**config.mk**
```make
export PLATFORM = ihp-sg13g2
export DESIGN_NAME = u_admit_ctrl_flat
export DESIGN_NICKNAME = d
export VERILOG_FILES = /design/src/rtl/u_admit_ctrl_if.sv /design/src/rtl/u_admit_ctrl.sv /design/src/flat_wrapper.sv
export SDC_FILE = /design/constraint.sdc
export NUM_CORES = 1
export LEC_CHECK = 0
export ABC_CLOCK_PERIOD_IN_PS = 6430
export BUFFER_PORTS_ARGS = -buffer_cell sg13g2_buf_1
export CAP_MARGIN = 20
export CORE_ASPECT_RATIO = 0.9
export CORE_UTILIZATION = 50
export DETAILED_ROUTE_END_ITERATION = 12
export HOLD_SLACK_MARGIN = 0.03
export PLACE_DENSITY_LB_ADDON = 0.08
export SYNTH_ARGS = -nofsm -noshare
export SYNTH_HDL_FRONTEND = slang
export SYNTH_SLANG_ARGS = --single-unit
```
**constraint.sdc**
```tcl
create_clock -name clk -period 6.43 [get_ports clk]
set_clock_uncertainty 0.05 [all_clocks]
set_input_delay 0.643 -clock clk [delete_from_list [all_inputs] [get_ports clk]]
set_output_delay 0.643 -clock clk [all_outputs]
set_load 0.005 [all_outputs]
```
**src/rtl/u_admit_ctrl_if.sv**
```systemverilog
// Candidate/result handshake bundle for the unary admission controller.
// The slave side is the controller; the master side is the producer plus consumer.
interface u_admit_ctrl_if #(
    parameter int W = 16
);
    localparam int LW = $clog2(W + 1);

    logic          i_in_vld;
    logic [W-1:0]  i_in_x;
    logic          o_in_rdy;
    logic          o_out_vld;
    logic          i_out_rdy;
    logic [W-1:0]  o_out_x;
    logic          o_out_is_unary;
    logic          o_out_is_compl;
    logic [LW-1:0] o_out_len;

    modport master (
        output i_in_vld, i_in_x, i_out_rdy,
        input  o_in_rdy, o_out_vld, o_out_x, o_out_is_unary, o_out_is_compl, o_out_len
    );

    modport slave (
        input  i_in_vld, i_in_x, i_out_rdy,
        output o_in_rdy, o_out_vld, o_out_x, o_out_is_unary, o_out_is_compl, o_out_len
    );
endinterface

```
**src/rtl/u_admit_ctrl.sv**
```systemverilog
// Two-stage streaming admission controller for thermometer-coded vectors:
// capture, then classify/decode, with saturating admit/reject statistics.
module u_admit_ctrl #(
    parameter int W                     = 16,
    parameter int P_ADMIT_COMPLIMENT_EN = 1,
    parameter int CNT_W                 = 16
) (
    input  logic             clk,
    input  logic             rst,
    u_admit_ctrl_if.slave    bus,
    input  logic             i_cnt_clr,
    output logic [CNT_W-1:0] o_cnt_admit,
    output logic [CNT_W-1:0] o_cnt_reject,
    output logic             o_busy
);
    localparam int LW = $clog2(W + 1);

    function automatic logic [LW-1:0] popcount(input logic [W-1:0] x);
        logic [LW-1:0] n;
        n = '0;
        for (int i = 0; i < W; i++) begin
            n = n + LW'(x[i]);
        end
        return n;
    endfunction

    // Result is {is_unary, is_compl, len}. A value v is (2^k)-1 exactly when
    // v & (v+1) == 0, which also covers k=0 and k=W (wrap to zero).
    function automatic logic [LW+1:0] classify(input logic [W-1:0] x);
        logic [W-1:0]  nx;
        logic [LW+1:0] r;
        nx = ~x;
        r  = '0;
        if (P_ADMIT_COMPLIMENT_EN != 0 && nx == '0) begin
            r = {2'b11, LW'(0)};
        end else if ((x & (x + W'(1))) == '0) begin
            r = {2'b10, popcount(x)};
        end else if (P_ADMIT_COMPLIMENT_EN != 0 && (nx & (nx + W'(1))) == '0) begin
            r = {2'b11, popcount(nx)};
        end
        return r;
    endfunction

    function automatic logic [CNT_W-1:0] sat_inc(input logic [CNT_W-1:0] c);
        return (&c) ? c : c + CNT_W'(1);
    endfunction

    logic          vld_p1;
    logic [W-1:0]  x_p1;
    logic [LW+1:0] cls_p1;
    logic          vld_p2;
    logic [W-1:0]  x_p2;
    logic          unary_p2;
    logic          compl_p2;
    logic [LW-1:0] len_p2;
    logic          ld_p2;
    logic          acc_p1;
    logic          xfer_p2;

    assign ld_p2        = vld_p1 & (~vld_p2 | bus.i_out_rdy);
    assign bus.o_in_rdy = ~vld_p1 | ld_p2;
    assign acc_p1       = bus.i_in_vld & bus.o_in_rdy;
    assign xfer_p2      = vld_p2 & bus.i_out_rdy;
    assign cls_p1       = classify(x_p1);

    // Stage 1: capture
    always_ff @(posedge clk) begin
        if (rst) begin
            vld_p1 <= 1'b0;
        end else if (acc_p1) begin
            vld_p1 <= 1'b1;
        end else if (ld_p2) begin
            vld_p1 <= 1'b0;
        end
    end

    always_ff @(posedge clk) begin
        if (acc_p1) begin
            x_p1 <= bus.i_in_x;
        end
    end

    // Stage 2: classified result, held until the consumer takes it
    always_ff @(posedge clk) begin
        if (rst) begin
            vld_p2 <= 1'b0;
        end else if (ld_p2) begin
            vld_p2 <= 1'b1;
        end else if (bus.i_out_rdy) begin
            vld_p2 <= 1'b0;
        end
    end

    always_ff @(posedge clk) begin
        if (ld_p2) begin
            x_p2     <= x_p1;
            unary_p2 <= cls_p1[LW+1];
            compl_p2 <= cls_p1[LW];
            len_p2   <= cls_p1[LW-1:0];
        end
    end

    // Statistics: a clear beats a coincident delivery
    always_ff @(posedge clk) begin
        if (rst || i_cnt_clr) begin
            o_cnt_admit  <= '0;
            o_cnt_reject <= '0;
        end else if (xfer_p2) begin
            if (unary_p2) begin
                o_cnt_admit <= sat_inc(o_cnt_admit);
            end else begin
                o_cnt_reject <= sat_inc(o_cnt_reject);
            end
        end
    end

    assign bus.o_out_vld      = vld_p2;
    assign bus.o_out_x        = x_p2;
    assign bus.o_out_is_unary = unary_p2;
    assign bus.o_out_is_compl = compl_p2;
    assign bus.o_out_len      = len_p2;
    assign o_busy             = vld_p1 | vld_p2;
endmodule
```
**src/flat_wrapper.sv**
```systemverilog
// flat-port wrapper written by rule: the top's interface ports become plain ports
module u_admit_ctrl_flat 
#(
    parameter int W                     = 16,
    parameter int P_ADMIT_COMPLIMENT_EN = 1,
    parameter int CNT_W                 = 16
)
  (clk, rst, i_cnt_clr, o_cnt_admit, o_cnt_reject, o_busy, bus_i_in_vld, bus_i_in_x, bus_i_out_rdy, bus_o_in_rdy, bus_o_out_vld, bus_o_out_x, bus_o_out_is_unary, bus_o_out_is_compl, bus_o_out_len);
  u_admit_ctrl_if #(.W(W)) bus_i ();
  input  logic clk;
  input  logic rst;
  input  logic i_cnt_clr;
  output logic [CNT_W-1:0] o_cnt_admit;
  output logic [CNT_W-1:0] o_cnt_reject;
  output logic o_busy;
  input wire logic [$bits(bus_i.i_in_vld)-1:0] bus_i_in_vld;
  input wire logic [$bits(bus_i.i_in_x)-1:0] bus_i_in_x;
  input wire logic [$bits(bus_i.i_out_rdy)-1:0] bus_i_out_rdy;
  output wire logic [$bits(bus_i.o_in_rdy)-1:0] bus_o_in_rdy;
  output wire logic [$bits(bus_i.o_out_vld)-1:0] bus_o_out_vld;
  output wire logic [$bits(bus_i.o_out_x)-1:0] bus_o_out_x;
  output wire logic [$bits(bus_i.o_out_is_unary)-1:0] bus_o_out_is_unary;
  output wire logic [$bits(bus_i.o_out_is_compl)-1:0] bus_o_out_is_compl;
  output wire logic [$bits(bus_i.o_out_len)-1:0] bus_o_out_len;
  assign bus_i.i_in_vld = bus_i_in_vld;
  assign bus_i.i_in_x = bus_i_in_x;
  assign bus_i.i_out_rdy = bus_i_out_rdy;
  assign bus_o_in_rdy = bus_i.o_in_rdy;
  assign bus_o_out_vld = bus_i.o_out_vld;
  assign bus_o_out_x = bus_i.o_out_x;
  assign bus_o_out_is_unary = bus_i.o_out_is_unary;
  assign bus_o_out_is_compl = bus_i.o_out_is_compl;
  assign bus_o_out_len = bus_i.o_out_len;
  u_admit_ctrl #(.W(W), .P_ADMIT_COMPLIMENT_EN(P_ADMIT_COMPLIMENT_EN), .CNT_W(CNT_W)) u_core (.clk(clk), .rst(rst), .bus(bus_i), .i_cnt_clr(i_cnt_clr), .o_cnt_admit(o_cnt_admit), .o_cnt_reject(o_cnt_reject), .o_busy(o_busy));
endmodule
```
## Word-level counts from Yosys, hierarchy flattened

Cells that the tools add are included.

- Input bits: 21
- Word-level logic and storage cells: 74
- Flip-flop bits (word level): 73

- Bitwise operators: 14
- Mux-type cells: 6
- Reduce and logical (&&, ||, !) cells: 11
- Add/sub/neg operators: 34

Operator list:

| operator | number |
|---|---|
| adder 5 x 1 -> 5 bit | 28 |
| adder 16 x 1 -> 16 bit, second input constant | 4 |
| zero test 16 bit | 3 |
| AND 16 bit | 2 |
| AND reduction 16 bit | 2 |
| NOT 16 bit | 1 |
| 2-to-1 mux 7 bit | 1 |
| 2-to-1 mux 6 bit | 1 |
| AND reduction 3 bit | 2 |
| NOT 1 bit | 5 |
| adder 1 x 1 -> 2 bit | 2 |
| 2-to-1 mux 1 bit | 4 |
| nonzero test 2 bit | 2 |
| AND 1 bit | 3 |
| OR 1 bit | 3 |
| OR reduction 2 bit | 1 |
| logical OR 1 bit | 1 |

## Logic depth before layout (Yosys ltp)

Gate-level depths: netlist of the first run.

- Word-level depth: 18
- Gate-level depth with buffers: 14

## Worst setup path before layout of the first run

No wires, ideal clock.

- Kind: register -> register
- Start: register u_core.x_p1[8]
- End: register u_core.len_p2[2] (netlist: u_core.bus.o_out_len[2])
- Setup slack: 4377 ps
- Stages on the path, launching flop included: 13
- Clock period less this slack: 2053 ps
- Arrival time: 1875 ps
- Required time: 6252 ps
- Cell sequence: dfrbpq_1 > buf_16 > xor2_1 > xnor2_1 > a22oi_1 > a221oi_1 > xor2_1 > xnor2_1 > a221oi_1 > nor3_2 > xnor2_1 > a22oi_1 > o21ai_1

- Longest elaborated chain between the ends: 11

RTL lines:

| element | RTL line | source |
|---|---|---|
| from (decl) | u_admit_ctrl.sv:49 | `logic [W-1:0] x_p1;` |
| from (signal assigned) | u_admit_ctrl.sv:79 | `x_p1 <= bus.i_in_x;` |
| NOT 16 bit | u_admit_ctrl.sv:32 | `nx = ~x;` |
| adder 5 x 1 -> 5 bit (8 in a row) | u_admit_ctrl.sv:22 | `n = n + LW'(x[i]);` |
| 2-to-1 mux 7 bit | u_admit_ctrl.sv:38 | `end else if (P_ADMIT_COMPLIMENT_EN != 0 && (nx & (nx + W'(1))) == '0) begin` |
| 2-to-1 mux 6 bit | u_admit_ctrl.sv:36 | `end else if ((x & (x + W'(1))) == '0) begin` |
| to (signal assigned) | u_admit_ctrl.sv:99 | `len_p2 <= cls_p1[LW-1:0];` |
| to (decl) | u_admit_ctrl.sv:55 | `logic [LW-1:0] len_p2;` |

Parallel ways exist; a longest one is shown, timed or not.
A chain may end at the register's enable or synchronous reset.

## Worst setup path in the final report of the first run

- Start: register u_core.x_p1[6]
- End: register u_core.len_p2[2] (netlist: u_core.bus.o_out_len[2])

- Longest elaborated chain between the ends: 13

RTL lines:

| element | RTL line |
|---|---|
| NOT 16 bit | u_admit_ctrl.sv:32 |
| adder 5 x 1 -> 5 bit (10 in a row) | u_admit_ctrl.sv:22 |
| 2-to-1 mux 7 bit | u_admit_ctrl.sv:38 |
| 2-to-1 mux 6 bit | u_admit_ctrl.sv:36 |

Parallel ways exist; a longest one is shown, timed or not.

==> results of run 1 <==
## stage by stage
step / util, % / hold WS, ns / cells / worst slack (ns)
2_1_floorplan: - / 0.213 / 569 / 4.38
6_report: 59.8 / 0.220 / 659 / 4.01
3_3_place_gp: 57.1 / 0.213 / 635 / 4.11
4_1_cts: 59.8 / 0.224 / 659 / 4.01
3_5_place_dp: 57.1 / 0.215 / 635 / 4.02
5_1_grt: 59.8 / 0.239 / 659 / 3.76
## state kept, by name, summed over array words and instances (netlist names)
signal                     cells
u_core.bus.o_out_vld           1
u_core.vld_p1                  1
u_core.o_cnt_admit            16
u_core.bus.o_out_is_unary      1
u_core.x_p1                   16
u_core.bus.o_out_is_compl      1
u_core.o_cnt_reject           16
u_core.bus.o_out_x            16
u_core.bus.o_out_len           5
## worst register-to-register path, stage delays in order (launching register included)
cell and delay, ns:
sg13g2_dfrbpq_1 0.26, sg13g2_xor2_1 0.20, sg13g2_xnor2_1 0.27, sg13g2_o21ai_1 0.15, sg13g2_a221oi_1 0.34, sg13g2_xor2_1 0.19, sg13g2_xnor2_1 0.20, sg13g2_a221oi_1 0.17
sg13g2_nor3_2 0.16, sg13g2_xnor2_1 0.13, sg13g2_a22oi_1 0.09, sg13g2_o21ai_1 0.09
## layout by cell type (no fill, tap or decap), types with 10 or more instances in the layout
| cell type | Yosys | final |
|---|---|---|
| sg13g2_nand3_1 | 23 | 23 |
| sg13g2_nor2b_1 | 10 | 10 |
| sg13g2_nor2_1 | 61 | 61 |
| sg13g2_tiehi | 1 | 73 |
| sg13g2_xnor2_1 | 37 | 37 |
| sg13g2_nand4_1 | 11 | 11 |
| sg13g2_xor2_1 | 20 | 20 |
| sg13g2_nand2_1 | 48 | 48 |
| sg13g2_mux2_1 | 29 | 29 |
| sg13g2_buf_8 | 0 | 16 |
| sg13g2_dfrbpq_1 | 73 | 73 |
| sg13g2_buf_1 | 25 | 101 |
| sg13g2_a21oi_1 | 19 | 19 |
| sg13g2_o21ai_1 | 37 | 37 |
| sg13g2_inv_1 | 20 | 27 |
## worst paths after layout
kind / to / slack [ns] / cells past startpoint
hold reg to reg: u_core.bus.o_out_len[4] / 0.22 / 1
setup reg to reg: u_core.bus.o_out_len[2] / 4.01 / 11
hold / removal: u_core.bus.o_out_len[4] / 0.22 / 1
setup / recovery: u_core.bus.o_out_len[2] / 4.01 / 11
## cells by family after synthesis
group,count (synthesis)
simple gates,204
compound gates,77
flops,73
xor+xnor,57
buf+inv,55
mux,30
other cells,1
## metal layers
layer,GRT usage [%],vias to the layer above,part of all wire (%)
Metal3,12.5,46,45
Metal5,0,-,0
Metal4,0,0,1.4
Metal1,-,1987,-
Metal2,18.8,1602,53
## synth_stat cells (3+ instances only)
cell type,number
sg13g2_xnor2_1,37
sg13g2_nand4_1,11
sg13g2_a22oi_1,8
sg13g2_and2_1,8
sg13g2_nor2_1,61
sg13g2_dfrbpq_1,73
sg13g2_and4_1,3
sg13g2_a21o_1,5
sg13g2_or2_1,7
sg13g2_a221oi_1,8
sg13g2_nand2_1,48
sg13g2_nand2b_1,6
sg13g2_buf_2,8
sg13g2_o21ai_1,37
sg13g2_a21oi_1,19
sg13g2_nand3_1,23
sg13g2_buf_1,25
sg13g2_inv_1,20
sg13g2_nor3_1,8
sg13g2_nor4_1,7
sg13g2_nor2b_1,10
sg13g2_mux2_1,29
sg13g2_nand3b_1,4
sg13g2_xor2_1,20
## area by class of cell
cell class	instances	area, um^2
inverter	20	109
clock inverter	7	38.1
sequential	73	3580
clock buffer	17	392
timing repair buffer	101	733
multi-input combinational	368	3910
tie	73	530
fill	853	6240
## power by group through the flow
| stage | Combinational, W | Clock (W) | Sequential (W) |
|---|---|---|---|
| 2_1_floorplan | 0.000318 | 0 | 0.000665 |
| 3_3_place_gp | 0.000366 | 0 | 0.000672 |
| 3_5_place_dp | 0.000375 | 0 | 0.000673 |
| 4_1_cts | 0.000376 | 0.000326 | 0.000667 |
| 5_1_grt | 0.000424 | 0.000346 | 0.000670 |
| 6_report | 0.000378 | 0.000316 | 0.000666 |
==> impl_summary.txt, run 1 <==
----------------------------------------------------
[Finish]
  Finished Cell Area ... 9290 um^2
  Post-synthesis to final-layout area growth ... 16.9%
  Total Nets Final ... 675
  Fraction of final layout cells sized beyond drive strength 1 ... 3.34%
  Number of antenna cells inserted ... 0

[Setup path]
  Signal arrival time at the worst endpoint ... 2.57 ns
  Beginning of the worst register-to-register path ... u_core.x_p1[6]
  Critical path buffers and inverters ... 0
  Endpoint kind of the worst setup timing path ... flop
  Maximum net fanout on the critical path ... 8
  Stage delay of the slowest cell on the critical path ... 0.34 ns
  CP Launch Type ... flop
  Cell repeated most along the worst path ... sg13g2_xnor2_1
  Slowest library cell on the worst path ... sg13g2_a221oi_1
  Top cell family by delay on the critical path ... XOR/XNOR gates
  Crit path cell chain ... xor2_1 > xnor2_1 > o21ai_1 > a221oi_1 > xor2_1 > xnor2_1 > a221oi_1 > nor3_2 > xnor2_1 > a22oi_1 > o21ai_1
  Critical path startpoint ... u_core.x_p1[6]
  Worst setup path category ... reg -> reg
  Required time of the worst setup path ... 6.58 ns

[STA]
  Shortest period the worst path allows ... 2.42 ns
  Final hold vios ... 0
  Final count of pins violating max slew ... 0
  Max_slew headroom ... 85.9%
  Number of max-fanout violations in the final report ... 1
  Part of the cycle the worst path needs ... 37.6%
  Unrepaired setup endpoints after global routing ... no
  Fmax ... 0.413 GHz
  Final setup fails ... 0
  Least-Margin Pin Slew ... 0.355 ns
  Summed negative setup slack over all endpoints ... 0 ns

[Global routing]
  Via count of the first global-routing pass ... 3,714
  Total global-route track usage ... 7.66%
  Overflow after GRT ... 0
  Number of antenna violations at the first check in global routing ... 0
  Wire length of the first global-routing pass ... 22,900 um
  Largest net degree at the start of global routing ... 17

[Detailed routing]
  Initial DRC count ... 227
  Metal3 wirelength from detailed routing ... 6310 um
  Total Wirelength ... 13,900 um
  Overall via count from detail_route ... 3,635
  Drt drc ... 0
  Metal4 Wirelength ... 199 um
  DR vias/cell ... 5.52
  Number of routed nets with antenna violations ... 0
  First drt pass iteration count ... 4
  Average wire length per cell after detail routing ... 21.1 um
  Metal2 layer wirelength in the final routing ... 7410 um

[Synthesis]
  Netlist area before placement ... 7950 um^2
  Cell type contributing the most total cell area after synthesis ... sg13g2_dfrbpq_1
  Area fraction in compound gates after synthesis ... 9.75%
  Number of synthesized register bits ... 73
  Cell variety after synth ... 34
  XOR/XNOR share of the synthesized area ... 10.4%
  Cell types occupying the most area after synthesis ... sg13g2_dfrbpq_1 (45%), sg13g2_xnor2_1 (6.8%), sg13g2_mux2_1 (6.6%), sg13g2_nor2_1 (5.6%), sg13g2_nand2_1 (4.4%)
  Cell count after synthesis ... 497
  Share of Yosys cell area claimed by the top area cell type ... 45.0%
  Mean Syn Cell Area ... 16.0 um^2
  Largest family of logic cells by synthesized area ... simple AND/OR/NAND/NOR gates
  Mux share of post-synthesis cell area ... 6.87%
  Synthesized-area fraction occupied by and/or/nand/nor cells ... 22.2%
  Warnings, synthesis ... 1
  Share of the yosys chip area belonging to registers ... 45.0%
  Commonest register cell after synthesis ... sg13g2_dfrbpq_1

[Floorplan]
  Vertical die dimension ... 155 um
  Starting density of the core ... 51.2%
  Number of well-tap cells placed ... 0
  Floorplan die width ... 168 um
  Num rows ... 31
  Placeable core region ... 15,500 um^2
  Top-level port count ... 79
  Floorplan die area ... 26,000 um^2

[Clock network]
  Clock edge transition at the registers on the reported setup and hold paths ... 0.03 ns
  H-tree depth ... 4
  Resized cells post-CTS ... 0
  Clock tree from TritonCTS ... built
  Clock tree sinks ... 73
  Number of buffers on the longest clock path ... 2
  Clock latency of the later-clocked register in the worst-skew pair ... 0.33 ns
  Number of buffers inserted during clock tree synthesis ... 17
  Clk root buf ... sg13g2_buf_4
  Number of buffers inserted to repair setup after CTS ... 0
  # hold bufs at CTS ... 0

[Min path]
  Worst min-delay path category ... reg -> reg
  Hold Startpoint ... u_core.bus.o_out_len[4]

[Power and ir drop]
  Power, Total ... 0.00136 W
  Combinational group share of total power ... 27.8%
  Pwr/cell area ... 146 nW/um^2
  Seq pwr share ... 49.0%
  Maximum resistive drop on vdd ... 5.40 mV
  Leak pwr ... 427 nW
  Net switching power figure ... 0.000357 W
  Switching part of the total ... 26.2%
  Share of power burned in the clock network ... 23.2%
  Internal Dissipation ... 0.00100 W

[Placement]
  Placement Cell Area ... 8860 um^2
  Final GP Congestion ... 0.492
  Sum of net half-perimeters after detailed placement ... 11,100 um
  Count of port buffers added during placement ... 78

[Flow run]
  Count of max-cap constraint violations ... 0

[Run status]
  Failing checks ... fanout limit
  Outcome ... finished with violations

----------------------------------------------------
(Power assumes the default switching activity.)
==> run 2, diff against run 1 <==
Settings changed: ABC_CLOCK_PERIOD_IN_PS 6430 to 2300.
Clock period 6.43 ns to 2.3 ns, I/O delays scaled along.
==> run 2 against run 1 <==
Against the previous run:
- first-iteration DRC count is 17% lower
- combinational power grew to 3.4 times the previous value
- critical endpoint is now u_core.bus.o_out_len[3]
- cell area up 5.2%
- die area unchanged
- utilization increased by 3.1 points
- global-route usage up 0.50 points
- the run still ends with fanout limit unresolved
==> impl_summary.txt, run 2 (same netlist as run 1, synthesis figures left out) <==
----------------------------------------------------
[Power and ir drop]
  Maximum resistive drop on vdd ... 10.0 mV (+86%)
  Net switching power figure ... 0.00108 W (+200%)
  Combinational group share of total power ... 31.7% (+3.9 points)
  Share of power burned in the clock network ... 22.1% (-1.1 points)
  Internal Dissipation ... 0.00295 W (+190%)
  Leak pwr ... 402 nW (-5.9%)
  Switching part of the total ... 26.8% (+0.59 points)
  Pwr/cell area ... 413 nW/um^2 (+180%)
  Seq pwr share ... 46.2% (-2.8 points)
  Power, Total ... 0.00404 W (+200%)

[Finish]
  Number of filler cells placed in the layout ... 835 (-2.1%)
  Most common cell after layout, fill and taps aside ... sg13g2_buf_1
  Total Nets Final ... 721 (+6.8%)
  Number of antenna cells inserted ... 0 (unchanged)
  Most frequent cells in the layout ... sg13g2_buf_1 (128), sg13g2_tiehi (73), sg13g2_dfrbpq_1 (71)
  Post-synthesis to final-layout area growth ... 22.9%
  Fraction of final layout cells sized beyond drive strength 1 ... 4.68% (+1.3 points)
  Multi-input logic area ... 3930 um^2 (+0.42%)
  Sequential cell area ... 3580 um^2 (+0.10%)

[Placement]
  Count of port buffers added during placement ... 78 (unchanged)
  Setup WS pre-CTS ... 0.0870 ns (-3.93 ns)
  Sum of net half-perimeters after detailed placement ... 11,600 um (+4.4%)
  Final GP Congestion ... 0.486 (-1.3%)

[Setup path]
  Slowest library cell on the worst path ... sg13g2_xnor2_1
  Required time of the worst setup path ... 2.46 ns (-4.12 ns)
  Crit path cell chain ... xor2_1 > xnor2_1 > o21ai_1 > a221oi_1 > xor2_1 > xnor2_1 > buf_1 > a21oi_2 > nor3_2 > nand3b_1 > nand4_1 > nand3_1
  Worst setup path category ... reg -> reg
  Critical path buffers and inverters ... 1 (+1)
  Flop2flop setup slack ... 0.12 ns (-3.89 ns)
  Maximum net fanout on the critical path ... 6 (-2)
  Top cell family by delay on the critical path ... XOR/XNOR gates
  CP Launch Type ... flop
  Endpoint kind of the worst setup timing path ... flop
  Signal arrival time at the worst endpoint ... 2.34 ns (-0.23 ns)
  Stage delay of the slowest cell on the critical path ... 0.26 ns (-0.08 ns)

[Run status]
  Failing checks ... fanout limit
  Outcome ... finished with violations

[Global routing]
  Wire length of the first global-routing pass ... 24,600 um (+7.3%)
  Overflow after GRT ... 0 (unchanged)
  Total global-route track usage ... 8.16% (+0.50 points)
  Largest net degree at the start of global routing ... 17 (unchanged)
  Number of antenna violations at the first check in global routing ... 0 (unchanged)
  Via count of the first global-routing pass ... 3,901 (+5.0%)

[Floorplan]
  Placeable core region ... 15,500 um^2 (unchanged)
  Num rows ... 31 (unchanged)
  Starting density of the core ... 51.2% (unchanged)
  Top-level port count ... 79 (unchanged)
  Number of well-tap cells placed ... 0 (unchanged)
  Floorplan die width ... 168 um (unchanged)
  Floorplan die area ... 26,000 um^2 (unchanged)
  Vertical die dimension ... 155 um (unchanged)

[STA]
  Fmax ... 0.458 GHz (+11%)
  Number of max-fanout violations in the final report ... 1 (unchanged)
  Post-Route Hold Slack ... 0.0428 ns (-0.177 ns)
  Final count of pins violating max slew ... 0 (unchanged)
  Part of the cycle the worst path needs ... 94.9% (+57 points)
  Final setup fails ... 0 (unchanged)
  Least-Margin Pin Slew ... 0.347 ns (-0.00749 ns)
  Max_slew headroom ... 86.2% (+0.30 points)
  Setup slack of the critical path after layout ... 0.117 ns (-3.89 ns)
  Shortest period the worst path allows ... 2.18 ns (-0.237 ns)
  Final hold vios ... 0 (unchanged)

[Clock network]
  Clock tree from TritonCTS ... built
  Clk root buf ... sg13g2_buf_4
  Number of buffers inserted during clock tree synthesis ... 17 (unchanged)
  Clock latency of the later-clocked register in the worst-skew pair ... 0.33 ns (about the same)
  Clock tree sinks ... 73 (unchanged)
  Clock edge transition at the registers on the reported setup and hold paths ... 0.03 ns (about the same)
  Number of buffers on the longest clock path ... 2 (unchanged)
  H-tree depth ... 4 (unchanged)

[Detailed routing]
  Drt drc ... 0 (unchanged)
  Overall via count from detail_route ... 3,844 (+5.7%)
  Average wire length per cell after detail routing ... 21.2 um (+0.21%)
  DR vias/cell ... 5.45 (-1.2%)
  Initial DRC count ... 189 (-17%)
  Number of routed nets with antenna violations ... 0 (unchanged)
  Total Wirelength ... 14,900 um (+7.2%)
  First drt pass iteration count ... 4 (unchanged)

[Min path]
  Worst min-delay path category ... in -> reg

[Flow run]
  Count of max-cap constraint violations ... 0 (unchanged)

----------------------------------------------------
run 2: cell types whose count changed in the layout (fill, tap and decap cells not counted), moves of 2 or more:
cell                  change
sg13g2_buf_1             +27
sg13g2_dfrbpq_1           -2
sg13g2_dfrbpq_2           +2
sg13g2_buf_2              +6
sg13g2_dlygate4sd3_1     +12
run 2: worst register-to-register path, stage delays in order, from the launching register on:
cell             delay, ns
sg13g2_dfrbpq_2       0.19
sg13g2_xor2_1         0.18
sg13g2_xnor2_1        0.26
sg13g2_o21ai_1        0.13
sg13g2_a221oi_1       0.24
sg13g2_xor2_1         0.18
sg13g2_xnor2_1        0.19
sg13g2_buf_1          0.13
sg13g2_a21oi_2        0.08
sg13g2_nor3_2         0.13
sg13g2_nand3b_1       0.10
sg13g2_nand4_1        0.13
sg13g2_nand3_1        0.07
run 2: routing by layer:
metal   routed length, um  GRT usage, %  share of wire [%]
Metal4                427        0.0178                2.9
Metal2               8000          21.2                 54
Metal5                  0             0                  0
Metal3               6490          12.4                 44
run 2: worst paths after layout:
check / from / end / cells after the start
setup / recovery: u_core.x_p1[6] / u_core.bus.o_out_len[3] / 12
hold / removal: bus_i_in_x[11] / u_core.x_p1[11] / 2
setup reg to reg: u_core.x_p1[6] / u_core.bus.o_out_len[3] / 12
hold reg to reg: u_core.bus.o_out_len[4] / u_core.bus.o_out_len[4] / 1
run 2: through the flow:
step	setup TNS, ns	area [um^2]	cells	utilization [%]
after global placement	0	8960	649	57.7
after global routing	-0.229	9770	705	62.9
final	0	9770	705	62.9
after floorplan	0	8470	569	-
after detailed placement	0	8960	649	57.7
after CTS	0	9560	683	61.6
run 2: area by class of cell:
class / count / share of cell area (%)
multi-input combinational: 368 / 40.2
clock buffer: 17 / 4.01
clock inverter: 7 / 0.390
tie: 73 / 5.42
sequential: 73 / 36.6
inverter: 20 / 1.11
timing repair buffer: 147 / 12.2
run 2: what timing repair did:
item / CTS / global route
hold buffers: 10 / 2
setup buffers: 0 / 20
endpoints found under the setup margin: 0 / 4
hold endpoints to repair: 10 / 2
gates resized for setup: 0 / 5
run 2: power by group through the flow:
stage | Combinational (W) | Clock, W | Sequential (W)
final | 0.00128 | 0.000894 | 0.00186
after global routing | 0.00142 | 0.000975 | 0.00187
after CTS | 0.00110 | 0.000919 | 0.00187
after detailed placement | 0.00108 | 0 | 0.00188
after global placement | 0.00105 | 0 | 0.00188
after floorplan | 0.000889 | 0 | 0.00186
==> run 3, diff against run 2 <==
Settings changed: ABC_AREA set to 1, CTS_BUF_LIST set to sg13g2_buf_4.
==> run 3 against run 2 <==
Against the previous run:
- the run still ends with fanout limit unresolved
- sequential power barely moved
- highest routed layer unchanged
- critical path type unchanged
- routed wire length fell by 8.4%
- critical endpoint unchanged
- global-route usage fell by 0.34 points
- utilization rose by 0.41 points
- hold slack improved by 0.020 ns
- via count fell by 5.9%
- fmax fell by 1.8%
==> impl_summary.txt, run 3 <==
----------------------------------------------------
[Finish]
  Total Nets Final ... 710 (-1.5%)
  Final Core Density ... 63.3% (+0.41 points)
  Number of antenna cells inserted ... 0 (unchanged)
  Most common cell after layout, fill and taps aside ... sg13g2_buf_1
  Fraction of final layout cells sized beyond drive strength 1 ... 8.79% (+4.1 points)
  Multi-input logic area ... 3290 um^2 (-16%)
  Post-route insts no fill ... 694 (-1.6%)
  Most frequent cells in the layout ... sg13g2_buf_1 (104), sg13g2_tiehi (73), sg13g2_dfrbpq_1 (70)
  Sequential cell area ... 3580 um^2 (about the same)
  Number of filler cells placed in the layout ... 781 (-6.5%)
  Post-synthesis to final-layout area growth ... 20.5%

[Clock network]
  Number of buffers on the longest clock path ... 2 (unchanged)
  Number of buffers inserted during clock tree synthesis ... 17 (unchanged)
  Clock edge transition at the registers on the reported setup and hold paths ... 0.04 ns (about the same)
  H-tree depth ... 4 (unchanged)
  Clock tree from TritonCTS ... built
  Clock tree sinks ... 73 (unchanged)
  # hold bufs at CTS ... 0 (-10)
  Clk root buf ... sg13g2_buf_4
  Clock latency of the later-clocked register in the worst-skew pair ... 0.28 ns (-0.05 ns)

[STA]
  Number of max-fanout violations in the final report ... 1 (unchanged)
  Part of the cycle the worst path needs ... 96.7% (+1.8 points)
  Summed negative setup slack over all endpoints ... 0 ns (unchanged)
  Final hold vios ... 0 (unchanged)
  Max_slew headroom ... 87.0% (+0.85 points)
  Unrepaired setup endpoints after global routing ... yes
  Post-Route Hold Slack ... 0.0624 ns (+0.0196 ns)
  Final setup fails ... 0 (unchanged)
  Shortest period the worst path allows ... 2.22 ns (+0.0405 ns)
  Least-Margin Pin Slew ... 0.326 ns (-0.0212 ns)
  Final count of pins violating max slew ... 0 (unchanged)
  Fmax ... 0.450 GHz (-1.8%)

[Detailed routing]
  Metal4 Wirelength ... 377 um (-12%)
  First drt pass iteration count ... 4 (unchanged)
  Number of routed nets with antenna violations ... 0 (unchanged)
  Metal3 wirelength from detailed routing ... 6250 um (-3.6%)
  Metal2 layer wirelength in the final routing ... 7030 um (-12%)
  Overall via count from detail_route ... 3,619 (-5.9%)
  Total Wirelength ... 13,700 um (-8.4%)
  Drt drc ... 0 (unchanged)
  Initial DRC count ... 291 (+54%)
  DR vias/cell ... 5.21 (-4.4%)
  Average wire length per cell after detail routing ... 19.7 um (-7.0%)

[Synthesis]
  Mean Syn Cell Area ... 14.4 um^2 (-10%)
  Warnings, synthesis ... 1 (unchanged)
  Share of Yosys cell area claimed by the top area cell type ... 49.0% (+4.0 points)
  Most frequent cell after synthesis ... sg13g2_dfrbpq_1
  Number of synthesized register bits ... 73 (unchanged)
  Cell variety after synth ... 31 (-8.8%)
  Cell count after synthesis ... 508 (+2.2%)
  Cell types occupying the most area after synthesis ... sg13g2_dfrbpq_1 (49%), sg13g2_nor2_1 (6.9%), sg13g2_nand2_1 (6.4%), sg13g2_nand3_1 (5.1%), sg13g2_a21oi_1 (4.8%)
  Commonest register cell after synthesis ... sg13g2_dfrbpq_1
  Cell type contributing the most total cell area after synthesis ... sg13g2_dfrbpq_1
  Netlist area before placement ... 7300 um^2 (-8.2%)
  Most frequent cells after synthesis ... sg13g2_dfrbpq_1 (73), sg13g2_nor2_1 (69), sg13g2_nand2_1 (64), sg13g2_inv_1 (54), sg13g2_nand3_1 (41)
  Share of the yosys chip area belonging to registers ... 49.0% (+4.0 points)

[Placement]
  Cell Count Post-Placement ... 659 (+1.5%)
  Final GP Congestion ... 0.492 (+1.4%)
  Sum of net half-perimeters after detailed placement ... 10,900 um (-6.1%)
  Count of port buffers added during placement ... 78 (unchanged)

[Setup path]
  CP Launch Type ... flop
  Worst setup path category ... reg -> reg
  Required time of the worst setup path ... 2.42 ns (-0.04 ns)
  Endpoint kind of the worst setup timing path ... flop
  Maximum net fanout on the critical path ... 4 (-2)
  Signal arrival time at the worst endpoint ... 2.34 ns (about the same)

[Power and ir drop]
  Power, Total ... 0.00311 W (-23%)
  Pwr/cell area ... 353 nW/um^2 (-15%)
  Leak pwr ... 346 nW (-14%)
  Maximum resistive drop on vdd ... 5.96 mV (-41%)

[Flow run]
  Count of max-cap constraint violations ... 0 (unchanged)

[Run status]
  Failing checks ... fanout limit
  Outcome ... finished with violations

[Global routing]
  Overflow after GRT ... 0 (unchanged)
  Total global-route track usage ... 7.82% (-0.34 points)
  Wire length of the first global-routing pass ... 21,900 um (-11%)
  Via count of the first global-routing pass ... 3,708 (-4.9%)
  Number of antenna violations at the first check in global routing ... 0 (unchanged)
  Largest net degree at the start of global routing ... 17 (unchanged)

[Floorplan]
  Starting density of the core ... 52.5% (+1.4 points)
  Top-level port count ... 79 (unchanged)
  Floorplan die area ... 24,300 um^2 (-6.4%)
  Placeable core region ... 13,900 um^2 (-11%)
  Number of well-tap cells placed ... 0 (unchanged)
  Floorplan die width ... 162 um (-3.3%)
  Num rows ... 29 (-6.5%)
  Vertical die dimension ... 150 um (-3.2%)

[Min path]
  Worst min-delay path category ... in -> reg

----------------------------------------------------
==> run 3: cell count changes in the layout (fill, tap and decap cells not counted), moves of 23 or more <==
cell / before / now
sg13g2_inv_1: 27 / 61
sg13g2_nor3_1: 8 / 31
sg13g2_buf_1: 128 / 104
sg13g2_mux2_1: 29 / 4
sg13g2_xnor2_1: 37 / 12
==> run 3: cell families (layout without fill, tap and decap cells) <==
kind of cell / count (synthesis) / after routing / share of synthesized area, %
DFF: 73 / 73 / 49.0
AOI/OAI and AO/OA: 76 / 76 / 10.2
buffers and inverters: 73 / 187 / 6.19
other: 1 / 73 / 0.0994
muxes: 4 / 4 / 0.994
xor gates and xnor gates: 13 / 13 / 2.59
and+or+nand+nor: 268 / 268 / 31.0
==> run 3: cell type report <==
cell class	count	share of cell area, %
clock inverter	7	0.433
inverter	57	3.71
timing repair buffer	106	8.95
multi-input combinational	361	37.4
clock buffer	17	2.80
sequential	73	40.7
tie	73	6.02
==> run 3: worst paths after layout <==
path,end,slack [ns],from,depth (start not counted)
setup / recovery,u_core.bus.o_out_len[3],0.08,u_core.x_p1[6],21
hold reg to reg,u_core.bus.o_out_len[4],0.23,u_core.bus.o_out_len[4],1
hold / removal,u_core.vld_p1,0.06,rst,2
setup reg to reg,u_core.bus.o_out_len[3],0.08,u_core.x_p1[6],21
==> run 3: timing repair <==
item / 4_1_cts / 5_1_grt
hold endpoints to repair: 0 / 0
setup endpoints to repair: 0 / 14
resized for setup: 0 / 10
setup buffers: 0 / 11
==> run 3: worst max-delay path, stage by stage (launching register included) <==
cell and delay [ns]:
sg13g2_dfrbpq_1 0.23, sg13g2_nor2_1 0.06, sg13g2_inv_1 0.05, sg13g2_nand2_1 0.06, sg13g2_xnor2_1 0.16, sg13g2_buf_1 0.12, sg13g2_nand3_1 0.14, sg13g2_nand3_1 0.11
sg13g2_nand2_1 0.09, sg13g2_nand2_2 0.05, sg13g2_nand2_1 0.07, sg13g2_nand2_1 0.06, sg13g2_nand3_1 0.13, sg13g2_and2_2 0.14, sg13g2_xnor2_1 0.14, sg13g2_nor2_2 0.08
sg13g2_nor2_2 0.08, sg13g2_nor2_2 0.06, sg13g2_o21ai_1 0.10, sg13g2_nand2_2 0.07, sg13g2_nand2_2 0.03, sg13g2_nand2_2 0.04
==> run 3: where the power goes <==
group	switching [W]	internal (W)
sequential	0.0000421	0.00180
combinational	0.000397	0.000284
clock	0.000301	0.000278
total	0.000740	0.00236
==> run 3: stage by stage <==
stage / cell area (um^2) / worst slack (ns)
floorplan: 7820 / 0.415
global placement: 8390 / 0.250
detailed placement: 8390 / 0.169
CTS: 8670 / 0.132
global route: 8800 / -0.156
finish: 8800 / 0.0765
==> run 3: per-layer routing <==
| metal | share of wire, % | global-route usage [%] |
|---|---|---|
| Metal2 | 51 | 18.4 |
| Metal5 | 0 | 0 |
| Metal4 | 2.8 | 0.151 |
| Metal3 | 46 | 13.3 |
